**src/rtl/rbr_to_bin_conv_if.sv**
```systemverilog
// Valid/ready bus for the RBR-to-binary converter: RBR words in, two's-complement results out.
// The master modport is the environment side; the slave modport is the converter.
interface rbr_to_bin_conv_if #(
    parameter int W = 64
);
    logic           in_valid;
    logic           in_ready;
    logic [2*W-1:0] in_data;
    logic           out_valid;
    logic           out_ready;
    logic [W:0]     out_data;
    logic           out_zero;

    modport master (
        output in_valid,
        output in_data,
        input  in_ready,
        input  out_valid,
        input  out_data,
        input  out_zero,
        output out_ready
    );

    modport slave (
        input  in_valid,
        input  in_data,
        output in_ready,
        output out_valid,
        output out_data,
        output out_zero,
        input  out_ready
    );
endinterface

```
**src/rtl/rbr_to_bin_conv.sv**
```systemverilog
// Converts one RBR word to two's complement as P - N, subtracting CW bits per cycle.
// Latency: out_valid rises W/CW edges after the accept edge; one word in flight.
// Backpressure: result held in DONE until out_ready; in_ready only while IDLE.
module rbr_to_bin_conv #(
    parameter int W  = 64,
    parameter int CW = 16
) (
    input  logic              clk,
    input  logic              arst_n,
    input  logic              clr,
    rbr_to_bin_conv_if.slave  bus
);
    localparam int NCH   = W / CW;
    localparam int CNT_W = (NCH > 1) ? $clog2(NCH) : 1;
    localparam logic [CNT_W-1:0] LAST = CNT_W'(NCH - 1);

    typedef enum logic [1:0] {
        IDLE,
        CONV,
        DONE
    } state_t;

    typedef struct packed {
        logic [W-1:0] p;
        logic [W-1:0] n;
    } digits_t;

    state_t           state_q;
    digits_t          ops_q;
    digits_t          split;
    logic [W-1:0]     res_q;
    logic [CNT_W-1:0] cnt_q;
    logic             carry_q;
    logic             out_valid_q;
    logic [W:0]       out_data_q;
    logic             out_zero_q;

    logic [CW:0]      chunk_sum;
    logic [W-1:0]     res_next;
    logic [W:0]       final_val;
    int               base;

    // 11 -> +1, 00 -> -1, 01/10 -> 0 (neither vector set)
    always_comb begin
        split = '0;
        for (int i = 0; i < W; i++) begin
            split.p[i] =  bus.in_data[2*i+1] &  bus.in_data[2*i];
            split.n[i] = ~bus.in_data[2*i+1] & ~bus.in_data[2*i];
        end
    end

    // P + ~N + 1 over W bits; the top result bit is the sign of the
    // extended sum, where P extends with 0 and ~N extends with 1.
    always_comb begin
        base      = int'(cnt_q) * CW;
        chunk_sum = {1'b0, ops_q.p[base +: CW]}
                  + {1'b0, ~ops_q.n[base +: CW]}
                  + {{CW{1'b0}}, carry_q};
        res_next  = res_q;
        res_next[base +: CW] = chunk_sum[CW-1:0];
        final_val = {~chunk_sum[CW], res_next};
    end

    always_ff @(posedge clk or negedge arst_n) begin
        if (!arst_n) begin
            state_q     <= IDLE;
            ops_q       <= '0;
            res_q       <= '0;
            cnt_q       <= '0;
            carry_q     <= 1'b0;
            out_valid_q <= 1'b0;
            out_data_q  <= '0;
            out_zero_q  <= 1'b0;
        end else if (clr) begin
            state_q     <= IDLE;
            cnt_q       <= '0;
            out_valid_q <= 1'b0;
        end else begin
            unique case (state_q)
                IDLE: begin
                    if (bus.in_valid) begin
                        ops_q   <= split;
                        carry_q <= 1'b1;
                        cnt_q   <= '0;
                        state_q <= CONV;
                    end
                end
                CONV: begin
                    carry_q <= chunk_sum[CW];
                    res_q   <= res_next;
                    if (cnt_q == LAST) begin
                        out_data_q  <= final_val;
                        out_zero_q  <= (final_val == '0);
                        out_valid_q <= 1'b1;
                        cnt_q       <= '0;
                        state_q     <= DONE;
                    end else begin
                        cnt_q <= cnt_q + 1'b1;
                    end
                end
                DONE: begin
                    if (bus.out_ready) begin
                        out_valid_q <= 1'b0;
                        state_q     <= IDLE;
                    end
                end
                default: state_q <= IDLE;
            endcase
        end
    end

    assign bus.in_ready  = (state_q == IDLE);
    assign bus.out_valid = out_valid_q;
    assign bus.out_data  = out_data_q;
    assign bus.out_zero  = out_zero_q;

endmodule

```
**src/flat_wrapper.sv**
```systemverilog
// flat-port wrapper written by rule: the top's interface ports become plain ports
module rbr_to_bin_conv_flat 
#(
    parameter int W  = 64,
    parameter int CW = 16
)
  (clk, arst_n, clr, bus_in_valid, bus_in_data, bus_in_ready, bus_out_valid, bus_out_data, bus_out_zero, bus_out_ready);
  rbr_to_bin_conv_if #(.W(W)) bus_i ();
  input  logic clk;
  input  logic arst_n;
  input  logic clr;
  input wire logic [$bits(bus_i.in_valid)-1:0] bus_in_valid;
  input wire logic [$bits(bus_i.in_data)-1:0] bus_in_data;
  output wire logic [$bits(bus_i.in_ready)-1:0] bus_in_ready;
  output wire logic [$bits(bus_i.out_valid)-1:0] bus_out_valid;
  output wire logic [$bits(bus_i.out_data)-1:0] bus_out_data;
  output wire logic [$bits(bus_i.out_zero)-1:0] bus_out_zero;
  input wire logic [$bits(bus_i.out_ready)-1:0] bus_out_ready;
  assign bus_i.in_valid = bus_in_valid;
  assign bus_i.in_data = bus_in_data;
  assign bus_in_ready = bus_i.in_ready;
  assign bus_out_valid = bus_i.out_valid;
  assign bus_out_data = bus_i.out_data;
  assign bus_out_zero = bus_i.out_zero;
  assign bus_i.out_ready = bus_out_ready;
  rbr_to_bin_conv #(.W(W), .CW(CW)) u_core (.clk(clk), .arst_n(arst_n), .clr(clr), .bus(bus_i));
endmodule
```
**config.mk**
```make
export PLATFORM = asap7
export DESIGN_NAME = rbr_to_bin_conv_flat
export DESIGN_NICKNAME = d
export VERILOG_FILES = /design/src/rtl/rbr_to_bin_conv_if.sv /design/src/rtl/rbr_to_bin_conv.sv /design/src/flat_wrapper.sv
export SDC_FILE = /design/constraint.sdc
export NUM_CORES = 1
export LEC_CHECK = 0
export BUFFER_PORTS_ARGS = -buffer_cell BUFx2_ASAP7_75t_R
export CAP_MARGIN = 30
export CORE_ASPECT_RATIO = 0.8
export CORE_UTILIZATION = 60
export CORNER = TC
export DETAILED_ROUTE_END_ITERATION = 8
export GPL_ROUTABILITY_DRIVEN = 1
export PLACE_DENSITY = 0.85
export SYNTH_ARGS = -nofsm -noshare
export SYNTH_HDL_FRONTEND = slang
export SYNTH_SLANG_ARGS = --single-unit
```
**constraint.sdc**
```tcl
# times in ps, capacitances in fF
create_clock -name clk -period 1937 [get_ports clk]
set_clock_uncertainty 10 [all_clocks]
set_input_delay 193.7 -clock clk [delete_from_list [all_inputs] [get_ports clk]]
set_output_delay 193.7 -clock clk [all_outputs]
set_load 1 [all_outputs]
```
==> results of run 1 <==
[how the worst min path moves through the flow]
| stage | start | endpoint | slack, ps | cells past startpoint |
|---|---|---|---|---|
| after floorplan | u_core.ops_q[16] | u_core.ops_q[16] | 43 | 1 |
| final | u_core.ops_q[16] | u_core.ops_q[16] | 45 | 1 |
| after CTS | u_core.ops_q[16] | u_core.ops_q[16] | 46 | 1 |
| after global placement | u_core.ops_q[16] | u_core.ops_q[16] | 45 | 1 |
| after detailed placement | u_core.ops_q[39] | u_core.ops_q[39] | 45 | 1 |
| after global routing | u_core.ops_q[16] | u_core.ops_q[16] | 47 | 1 |
[registers in the layout (all words and copies together), names as in the netlist]
name	flops
u_core.cnt_q	2
u_core.res_q	52
u_core.carry_q	1
u_core.bus.out_data	65
u_core.state_q	2
u_core.bus.out_valid	1
u_core.bus.out_zero	1
u_core.ops_q	128
[cells in the final DEF (no fill, tap or decap), drive strengths merged, types with 3 or more instances in the layout]
| cell type | netlist | routed |
|---|---|---|
| AND5 | 11 | 11 |
| BUF | 104 | 234 |
| AOI221 | 5 | 5 |
| OAI22 | 3 | 3 |
| OA21 | 100 | 100 |
| OR3 | 71 | 71 |
| AND4 | 15 | 15 |
| AND3 | 89 | 89 |
| DFFASRHQN | 252 | 252 |
| OR5 | 7 | 7 |
| AO32 | 9 | 9 |
| OA211 | 33 | 33 |
| TIEHI | 1 | 252 |
| AO221 | 15 | 15 |
| MAJ | 7 | 7 |
| AOI21 | 33 | 33 |
| NAND2 | 118 | 118 |
| XNOR2 | 6 | 6 |
| AND2 | 105 | 105 |
| AO211 | 75 | 75 |
| NOR2 | 24 | 24 |
| OAI21 | 96 | 96 |
| OR4 | 13 | 13 |
| NOR3 | 4 | 4 |
| AO21 | 127 | 127 |
| AOI211 | 46 | 46 |
| OR2 | 15 | 15 |
| INV | 156 | 161 |
[metrics by stage]
step           util [%]  cell area, sq um  instances  hold WS [ps]
2_1_floorplan         -             238.3       1801         43.44
3_3_place_gp      66.55             249.7       2037         45.46
3_5_place_dp      66.55             249.7       2037         45.39
4_1_cts           68.14             255.6       2062         45.56
5_1_grt           68.43             256.7       2065         46.62
6_report          68.43             256.7       2065         45.48
[per-layer routing]
layer	wire length, um	vias up	part of all wire (%)
M2	1733	9077	35
M4	719	173	14
M1	-	5949	-
M3	2380	1378	48
M6	0	0	0
M7	0	-	0
M5	171	0	3.4
[critical path: stages, from the launching register on]
cell and delay (ps):
DFFASRHQNx1 60, BUFx3 46, INVx4 56, OAI21x1 26
AO21x1 29, FAx1 24, INVx1 34, FAx1 156
INVx1 42, AND2x2 26, AO21x1 16, AND4x1 31
AND5x1 42, AND3x1 25, OA211x2 26, AND5x1 41
AND5x1 42, AND5x1 42, AO21x2 21
[logic make-up after synthesis]
logic type,after synthesis,synth area share [%]
adders and majority gates,9,0.5836
xor gates and xnor gates,7,0.4938
other,1,0.01924
and+or+nand+nor,472,18.70
AOI/OAI and AO/OA,549,31.51
buffers and inverters,260,6.676
DFF,252,42.02
[cells in the mapped netlist]
| cell type | n | area (sq um) |
|---|---|---|
| INVx3 | 1 | 0.07290 |
| AOI22x1 | 1 | 0.1458 |
| OR3x1 | 71 | 6.211 |
| NOR2x1 | 24 | 2.100 |
| AOI21x1 | 33 | 3.849 |
| INVx1 | 154 | 6.736 |
| AND2x2 | 105 | 9.185 |
| AOI221x1 | 5 | 1.021 |
| NOR3x1 | 4 | 0.6415 |
| BUFx4f | 1 | 0.1166 |
| OAI22x1 | 3 | 0.4374 |
| OR4x1 | 13 | 1.327 |
| BUFx3 | 20 | 1.750 |
| AO21x2 | 2 | 0.2041 |
| FAx1 | 2 | 0.4082 |
| XOR2x2 | 1 | 0.1604 |
| OR5x1 | 7 | 0.8165 |
| OAI21x1 | 96 | 11.20 |
| AO22x1 | 2 | 0.2624 |
| MAJx2 | 7 | 0.9185 |
| NAND2x1 | 118 | 10.32 |
| DFFASRHQNx1 | 252 | 95.53 |
| AO221x1 | 15 | 2.187 |
| AND3x1 | 89 | 7.786 |
| AND5x1 | 11 | 1.283 |
| OA22x2 | 2 | 0.2916 |
| XNOR2x2 | 6 | 0.9623 |
| BUFx6f | 5 | 0.7290 |
| AO21x1 | 125 | 10.94 |
| OA31x2 | 1 | 0.2187 |
| INVx4 | 1 | 0.08748 |
| AO211x2 | 75 | 17.50 |
| AND4x1 | 15 | 1.531 |
| AO32x1 | 9 | 1.050 |
| OA211x2 | 33 | 3.849 |
| OR2x2 | 15 | 1.312 |
| BUFx2 | 78 | 5.686 |
| AO31x2 | 1 | 0.2333 |
| AOI211x1 | 46 | 8.048 |
| OA21x2 | 100 | 10.21 |
| TIEHIx1 | 1 | 0.04374 |
[final cells by class]
cell class,count,area (sq um)
Tap cell,128,3.732
Multi-Input combinational cell,1037,116.6
Fill cell,1825,118.4
Clock buffer,19,5.103
Sequential cell,252,95.53
Inverter,156,6.896
Timing Repair Buffer,215,16.96
Clock inverter,6,0.8602
Tie cell,252,11.02
[power by group through the flow]
| stage | registers, mW | logic, mW | clock network, mW |
|---|---|---|---|
| 6_report | 0.191 | 0.224 | 0.113 |
| 4_1_cts | 0.190 | 0.221 | 0.113 |
| 3_5_place_dp | 0.193 | 0.220 | 0 |
| 5_1_grt | 0.192 | 0.233 | 0.117 |
| 2_1_floorplan | 0.186 | 0.189 | 0 |
| 3_3_place_gp | 0.193 | 0.217 | 0 |
==> metrics.cfg, run 1 <==
[power_and_ir_drop]
finalPower_mw = 0.5283
p_sw_share_pct = 39.44
power.density_nw_per_um2 = 2058
p_leak_nw = 181.7
power.switching_mw = 0.2084
pwr-share-clk_pct = 21.4
combPwrFrac_pct = 42.4
sequentialPowerShare_pct = 36.2
ir_drop_uv = 1486
p_int_mw = 0.3198

[setup_path]
reg2reg_from = u_core.cnt_q[0]
endpoint = u_core.bus.out_zero
endpoint_kind = flop
crit_required_ps = 1997
r2r_slack_ps = 1088
criticalPathCategory = reg2reg
crit_fanout = 36
rr_worst_depth = 18
critPathArrivalTime_ps = 909
rr_endpoint = u_core.bus.out_zero
critPathLaunch = u_core.cnt_q[0]
cp-start-kind = flop

[global_route]
m4_usage_pct = 3.722
use_m2_pct = 32.07
top_usage_layer = M2
use_m3_pct = 24.42
gr-total-overflow = 0
grt_max_degree = 129
grt_pass1_vias = 14750
grt_use_total_pct = 12.74
grt_pass1_wl_um = 7755

[drt]
drt_iter0_markers = 606
drc_errors = 0
drt_first_pass_iters = 4
postRouteWirelength_um = 5005
wire_per_inst_um = 2.424
vias = 16580
ant_nets = 0
vias_per_cell = 8.028

[clock_network]
cts-hold-fix-buffers = 0
cts_resized = 0
cts_tree = done
ctsRootBufferMaster = BUFx8
clkSinkCount = 252
cts_buffer_depth = 3
htreeDepth = 1
clock_latency_ps = 88
numCtsBuffers = 15
path_clk_slew_ps = 17
cts_setup_buffers = 0

[synthesis]
ys_types = 41
yosys_warnings = 1
synthCells = 1550
ys_seq_elements = 252
seq_area_frac_synth_pct = 42.02
syn_area_sq_um = 227.3
postSynthAreaPerCell_sq_um = 0.1467

[floorplanning]
die_area_sq_um = 461.2
ioPinCount = 201
start_util_pct = 60.61
die-width_um = 23.76
coreArea_sq_um = 375.1
rows = 64
dieHeight_um = 19.41

[final_layout]
nets = 2064
antenna_cells = 0
drive_above_1_share_pct = 30.46
layout-area-overhead-vs-synth_pct = 12.91

[sta]
slew_violations = 0
rsz0062_at_grt = false
slew-limit-headroom_pct = 9.604
hold_viol_final = 0
fin_crit_ps = 849.3
setup_ws_ps = 1088
setup_viol = 0
clock.fmax_mhz = 1177
fin_crit_sh_pct = 43.85
tns_ps = 0
worst_pin_slew_ps = 289.3

[place]
place_ws_ps = 1098
port_buffers = 200
place.gp.congestion = 0.6273
post-dp-hpwl_um = 3785

[hold_path]
hold_path.class = reg2reg

[job]
cap_violations = 0

[outcome]
status = completed

Power figures use the tool's default switching activity.
==> inputs of run 2 (changes only) <==
Settings changed: CORE_UTILIZATION 60 to 54, PLACE_DENSITY 0.85 to 0.81.
Clock period 1937 ps to 680 ps, I/O delays scaled along.
==> run 2 against run 1 <==
Against the previous run:
- critical path depth fell by 3
- via count grew 3.2%
- fmax is 29% higher
==> metrics.cfg, run 2 (same netlist as run 1, synthesis figures left out) <==
[outcome]
status = completed

[drt]
drt_first_pass_iters = 4
drt_iter0_markers = 508
dr_wl_m4_um = 782
drc_errors = 0
postRouteWirelength_um = 5238
vias = 17110
wire_per_inst_um = 2.381
vias_per_cell = 7.779
ant_nets = 0
wl_m3_um = 2478
m2_length_um = 1818
top_layer_used = M6

[setup_path]
r2r_slack_ps = 20
critPathLaunch = u_core.cnt_q[1]
criticalPathCategory = reg2reg
cp-start-kind = flop
rr_endpoint = u_core.bus.out_zero
endpoint_kind = flop
critPathArrivalTime_ps = 712
reg2reg_from = u_core.cnt_q[1]
rr_worst_depth = 15
crit_required_ps = 732
crit_fanout = 67

[floorplanning]
dieHeight_um = 20.35
rows = 67
die-width_um = 24.94
die_area_sq_um = 507.6
ioPinCount = 201
start_util_pct = 54.89
coreArea_sq_um = 414.2

[sta]
fin_crit_sh_pct = 97.01
worst_pin_slew_ps = 214.8
slew_violations = 0
setup_viol = 0
rsz0062_at_grt = false
fin_crit_ps = 659.7
slew-limit-headroom_pct = 32.87
hold_viol_final = 0
clock.fmax_mhz = 1516

[power_and_ir_drop]
pwr-share-clk_pct = 20.7
power.density_nw_per_um2 = 5684
p_int_mw = 0.9263
finalPower_mw = 1.514
power.switching_mw = 0.5871
combPwrFrac_pct = 43.4
p_sw_share_pct = 38.79
ir_drop_uv = 2277
sequentialPowerShare_pct = 35.9
p_leak_nw = 195.1

[clock_network]
cts_tree = done
ctsRootBufferMaster = BUFx8
path_clk_slew_ps = 16
cts_buffer_depth = 3
numCtsBuffers = 15
clock_latency_ps = 87
htreeDepth = 1
clkSinkCount = 252

[place]
place.gp.congestion = 0.6148
post-dp-hpwl_um = 3972
port_buffers = 200
place_inst = 2059

[hold_path]
hold_start = bus_in_data[0]
hold_path.class = in2reg
worstHoldPathCells = 3
holdPathEnd = u_core.ops_q[0]

[global_route]
grt_pass1_vias = 15320
grt_pass1_wl_um = 8070
grt_use_total_pct = 12.26
gr-total-overflow = 0
grt_max_degree = 100

[final_layout]
layout-area-overhead-vs-synth_pct = 17.13
drive_above_1_share_pct = 34.90
layout.cells.non_filler = 2200
regArea_sq_um = 95.53
nets = 2194
fillers = 2025
regMostFlops = u_core.ops_q
antenna_cells = 0
mostFrequentLayoutCells = BUFx2 (316), DFFASRHQNx1 (252), TIEHIx1 (252)
largest_reg_flops = 128
multiInputGateArea_sq_um = 116.7
fin_util_pct = 64.29
layout_commonest_cell = BUFx2

[job]
cap_violations = 0

==> run 2: final cells by class <==
cell class / count / share of cell area, %
Multi-Input combinational cell: 1037 / 43.81
Sequential cell: 252 / 35.87
Timing Repair Buffer: 345 / 10.04
Tie cell: 252 / 4.139
Inverter: 156 / 2.595
Clock buffer: 22 / 2.009
Tap cell: 134 / 1.467
Clock inverter: 2 / 0.07118
==> run 2: how the worst max path moves through the flow <==
stage,to,cells after the start
after global routing,u_core.bus.out_zero,17
after floorplan,u_core.bus.out_zero,22
final,u_core.bus.out_zero,15
after CTS,u_core.bus.out_zero,16
after global placement,u_core.bus.out_zero,16
after detailed placement,u_core.bus.out_zero,16
==> run 2: per-layer routing <==
layer  GRT usage [%]  vias up
M7                 0        -
M6                 0        0
M5             2.111        2
M4             3.859      175
M3             23.87     1444
M2             30.48     9284
M1                 -     6208
==> run 2: power groups by stage <==
stage | combinational, mW | clock (mW) | sequential [mW]
final | 0.656 | 0.314 | 0.544
after detailed placement | 0.636 | 0 | 0.550
after global placement | 0.628 | 0 | 0.549
after floorplan | 0.542 | 0 | 0.531
after global routing | 0.682 | 0.326 | 0.547
after CTS | 0.646 | 0.314 | 0.542
==> run 2: what timing repair did <==
item                       CTS  global route
resized for setup            0             0
setup buffers                0             2
hold buffers               111             3
hold endpoints to repair   129             2
setup endpoints to repair    0             1
==> run 2: through the flow <==
stage,cell area (sq um),hold slack (ps),worst slack (ps),setup TNS [ps]
6_report,266.3,1.509,20.34,0
5_1_grt,266.3,0.01551,7.271,0
4_1_cts,265.5,0.02301,15.63,0
3_5_place_dp,251.8,45.75,23.54,0
3_3_place_gp,251.8,45.89,34.34,0
2_1_floorplan,239.2,36.84,-69.95,-69.95
==> run 2: critical path, stage by stage (launching register included) <==
cell,delay (ps)
DFFASRHQNx1,76
BUFx10,43
AO211x2,61
AND2x2,26
FAx1,56
INVx1,26
AND2x2,25
AO21x1,16
AND4x1,29
AND5x1,38
AND3x1,26
OA211x2,27
AND5x1,37
AND5x1,37
AND5x1,37
AO21x2,22
==> inputs of run 3 (changes only) <==
Settings changed: PLACE_DENSITY 0.81 to 0.78.
==> run 3 against run 2 <==
Against the previous run:
- the flow now finishes with violations (max-slew violations)
- sequential share of layout area shrank 0.053 points
- register-to-register slack lost 7 ps
- via count grew 0.98%
- die area is the same
- first-iteration DRC count shrank 3.1%
- combinational power is essentially flat
- hold slack gained 0.73 ps
- clock-buffer cell count shrank 3
- critical path type unchanged
==> metrics.cfg, run 3 (same netlist as run 1, synthesis figures left out) <==
[place]
place.gp.congestion = 0.6198
post-dp-hpwl_um = 3965
place_ws_ps = 25.74
port_buffers = 200

[drt]
vias_per_cell = 7.827
postRouteWirelength_um = 5284
ant_nets = 0
drt_first_pass_iters = 4
drt_iter0_markers = 492
drc_errors = 0
wire_per_inst_um = 2.393
vias = 17280

[final_layout]
fin_util_pct = 64.39
nets = 2202
layout-area-overhead-vs-synth_pct = 17.30
fillers = 2067
layout_commonest_cell = BUFx2
antenna_cells = 0
regMostFlops = u_core.ops_q
mostFrequentLayoutCells = BUFx2 (324), DFFASRHQNx1 (252), TIEHIx1 (252)
largest_reg_flops = 128
drive_above_1_share_pct = 35.15

[clock_network]
cts_tree = done
htreeDepth = 1
cts_buffer_depth = 3
ctsRootBufferMaster = BUFx8
cts_resized = 0
clock_latency_ps = 86
path_clk_slew_ps = 18
clkSinkCount = 252
numCtsBuffers = 15

[setup_path]
crit_fanout = 46
crit_required_ps = 734
endpoint_kind = flop
crit_chain = BUFx3 > INVx4 > BUFx3 > AO211x2 > AO211x2 > AND4x1 > AND4x1 > AOI211x1 > AND3x1 > OR5x1 > OR5x1 > NOR3x1 > AO21x2
critPathArrivalTime_ps = 720
cp_slowest_cell = BUFx3
rr_worst_depth = 13
cp-start-kind = flop
criticalPathCategory = reg2reg
slowest_delay_ps = 67
r2r_slack_ps = 13

[sta]
fin_hold_ws_ps = 2.236
worst_pin_slew_ps = 388.6
fin_crit_sh_pct = 98.03
slew-limit-headroom_pct = -21.44
clock.fmax_mhz = 1500
fin_crit_ps = 666.6
setup_viol = 0
hold_viol_final = 0
setup_ws_ps = 13.38
slew_violations = 44

[hold_path]
worstHoldPathCells = 3
hold_path.class = in2reg

[power_and_ir_drop]
power.density_nw_per_um2 = 5686
ir_drop_uv = 2532
p_leak_nw = 194.6

[floorplanning]
ioPinCount = 201
die_area_sq_um = 507.6
dieHeight_um = 20.35
coreArea_sq_um = 414.2
die-width_um = 24.94
start_util_pct = 54.89
rows = 67

[global_route]
grt_pass1_wl_um = 8146
grt_use_total_pct = 12.40
grt_max_degree = 111
gr-total-overflow = 0
grt_pass1_vias = 15420

[outcome]
status = finished, violations left
failed_checks = max-slew violations

[job]
cap_violations = 0

## run 3: cell types whose count changed in the layout (fill, tap and decap cells not counted), sizes merged
cell / before / now
INV: 158 / 159
CKINVDC: 0 / 2
BUF: 367 / 372
## run 3: cell type report
cell class / count / area [sq um] / area share (%)
flip-flops and latches: 252 / 95.53 / 35.82
well taps: 134 / 3.907 / 1.465
clock inverters: 5 / 0.9040 / 0.3390
clock buffers: 19 / 5.001 / 1.875
repair buffers: 353 / 26.75 / 10.03
tie cells: 252 / 11.02 / 4.133
multi-input cells: 1037 / 116.7 / 43.74
inverters: 156 / 6.911 / 2.591
## run 3: final timing paths
kind	from	to
max	u_core.cnt_q[0]	u_core.bus.out_zero
max reg2reg	u_core.cnt_q[0]	u_core.bus.out_zero
max in group asynchronous	arst_n	u_core.ops_q[120]
min	bus_in_data[16]	u_core.ops_q[8]
min in group asynchronous	arst_n	u_core.ops_q[15]
min reg2reg	u_core.ops_q[9]	u_core.ops_q[9]
## run 3: repair_timing
item / in CTS / in global routing
hold buffers: 117 / 7
setup buffers: 0 / 5
setup endpoints to repair: 0 / 1
hold endpoints to repair: 99 / 5
## run 3: critical path: cells and delay by family, from the launching register on
kind	cells	cell delay, ps
buffers and inverters	3	124
flip-flops	1	62
AO/OA/AOI/OAI	4	161
AND/OR/NAND/NOR	6	252
## run 3: power by group
| group | internal [mW] | switching (mW) |
|---|---|---|
| logic | 0.305 | 0.352 |
| registers | 0.457 | 0.0857 |
| clock network | 0.159 | 0.157 |
## run 3: metal layers
| layer | up-vias | global-route usage, % | part of all wire, % | wire length (um) |
|---|---|---|---|---|
| M7 | - | 0 | 0 | 0 |
| M6 | 0 | 0 | 0 | 0 |
| M5 | 0 | 2.619 | 3.7 | 196 |
| M4 | 183 | 3.308 | 14 | 727 |
| M3 | 1400 | 23.92 | 47 | 2489 |
| M2 | 9474 | 31.21 | 35 | 1871 |
| M1 | 6224 | - | - | - |
## run 3: per-stage QoR
step | cells | area [sq um] | power (mW) | TNS [ps]
2_1_floorplan | 1801 | 239.2 | 1.073 | -69.95
3_3_place_gp | 2055 | 251.3 | 1.177 | 0
3_5_place_dp | 2055 | 251.3 | 1.185 | 0
4_1_cts | 2196 | 265.7 | 1.503 | 0
5_1_grt | 2208 | 266.7 | 1.560 | -0.6743
6_report | 2208 | 266.7 | 1.516 | 0
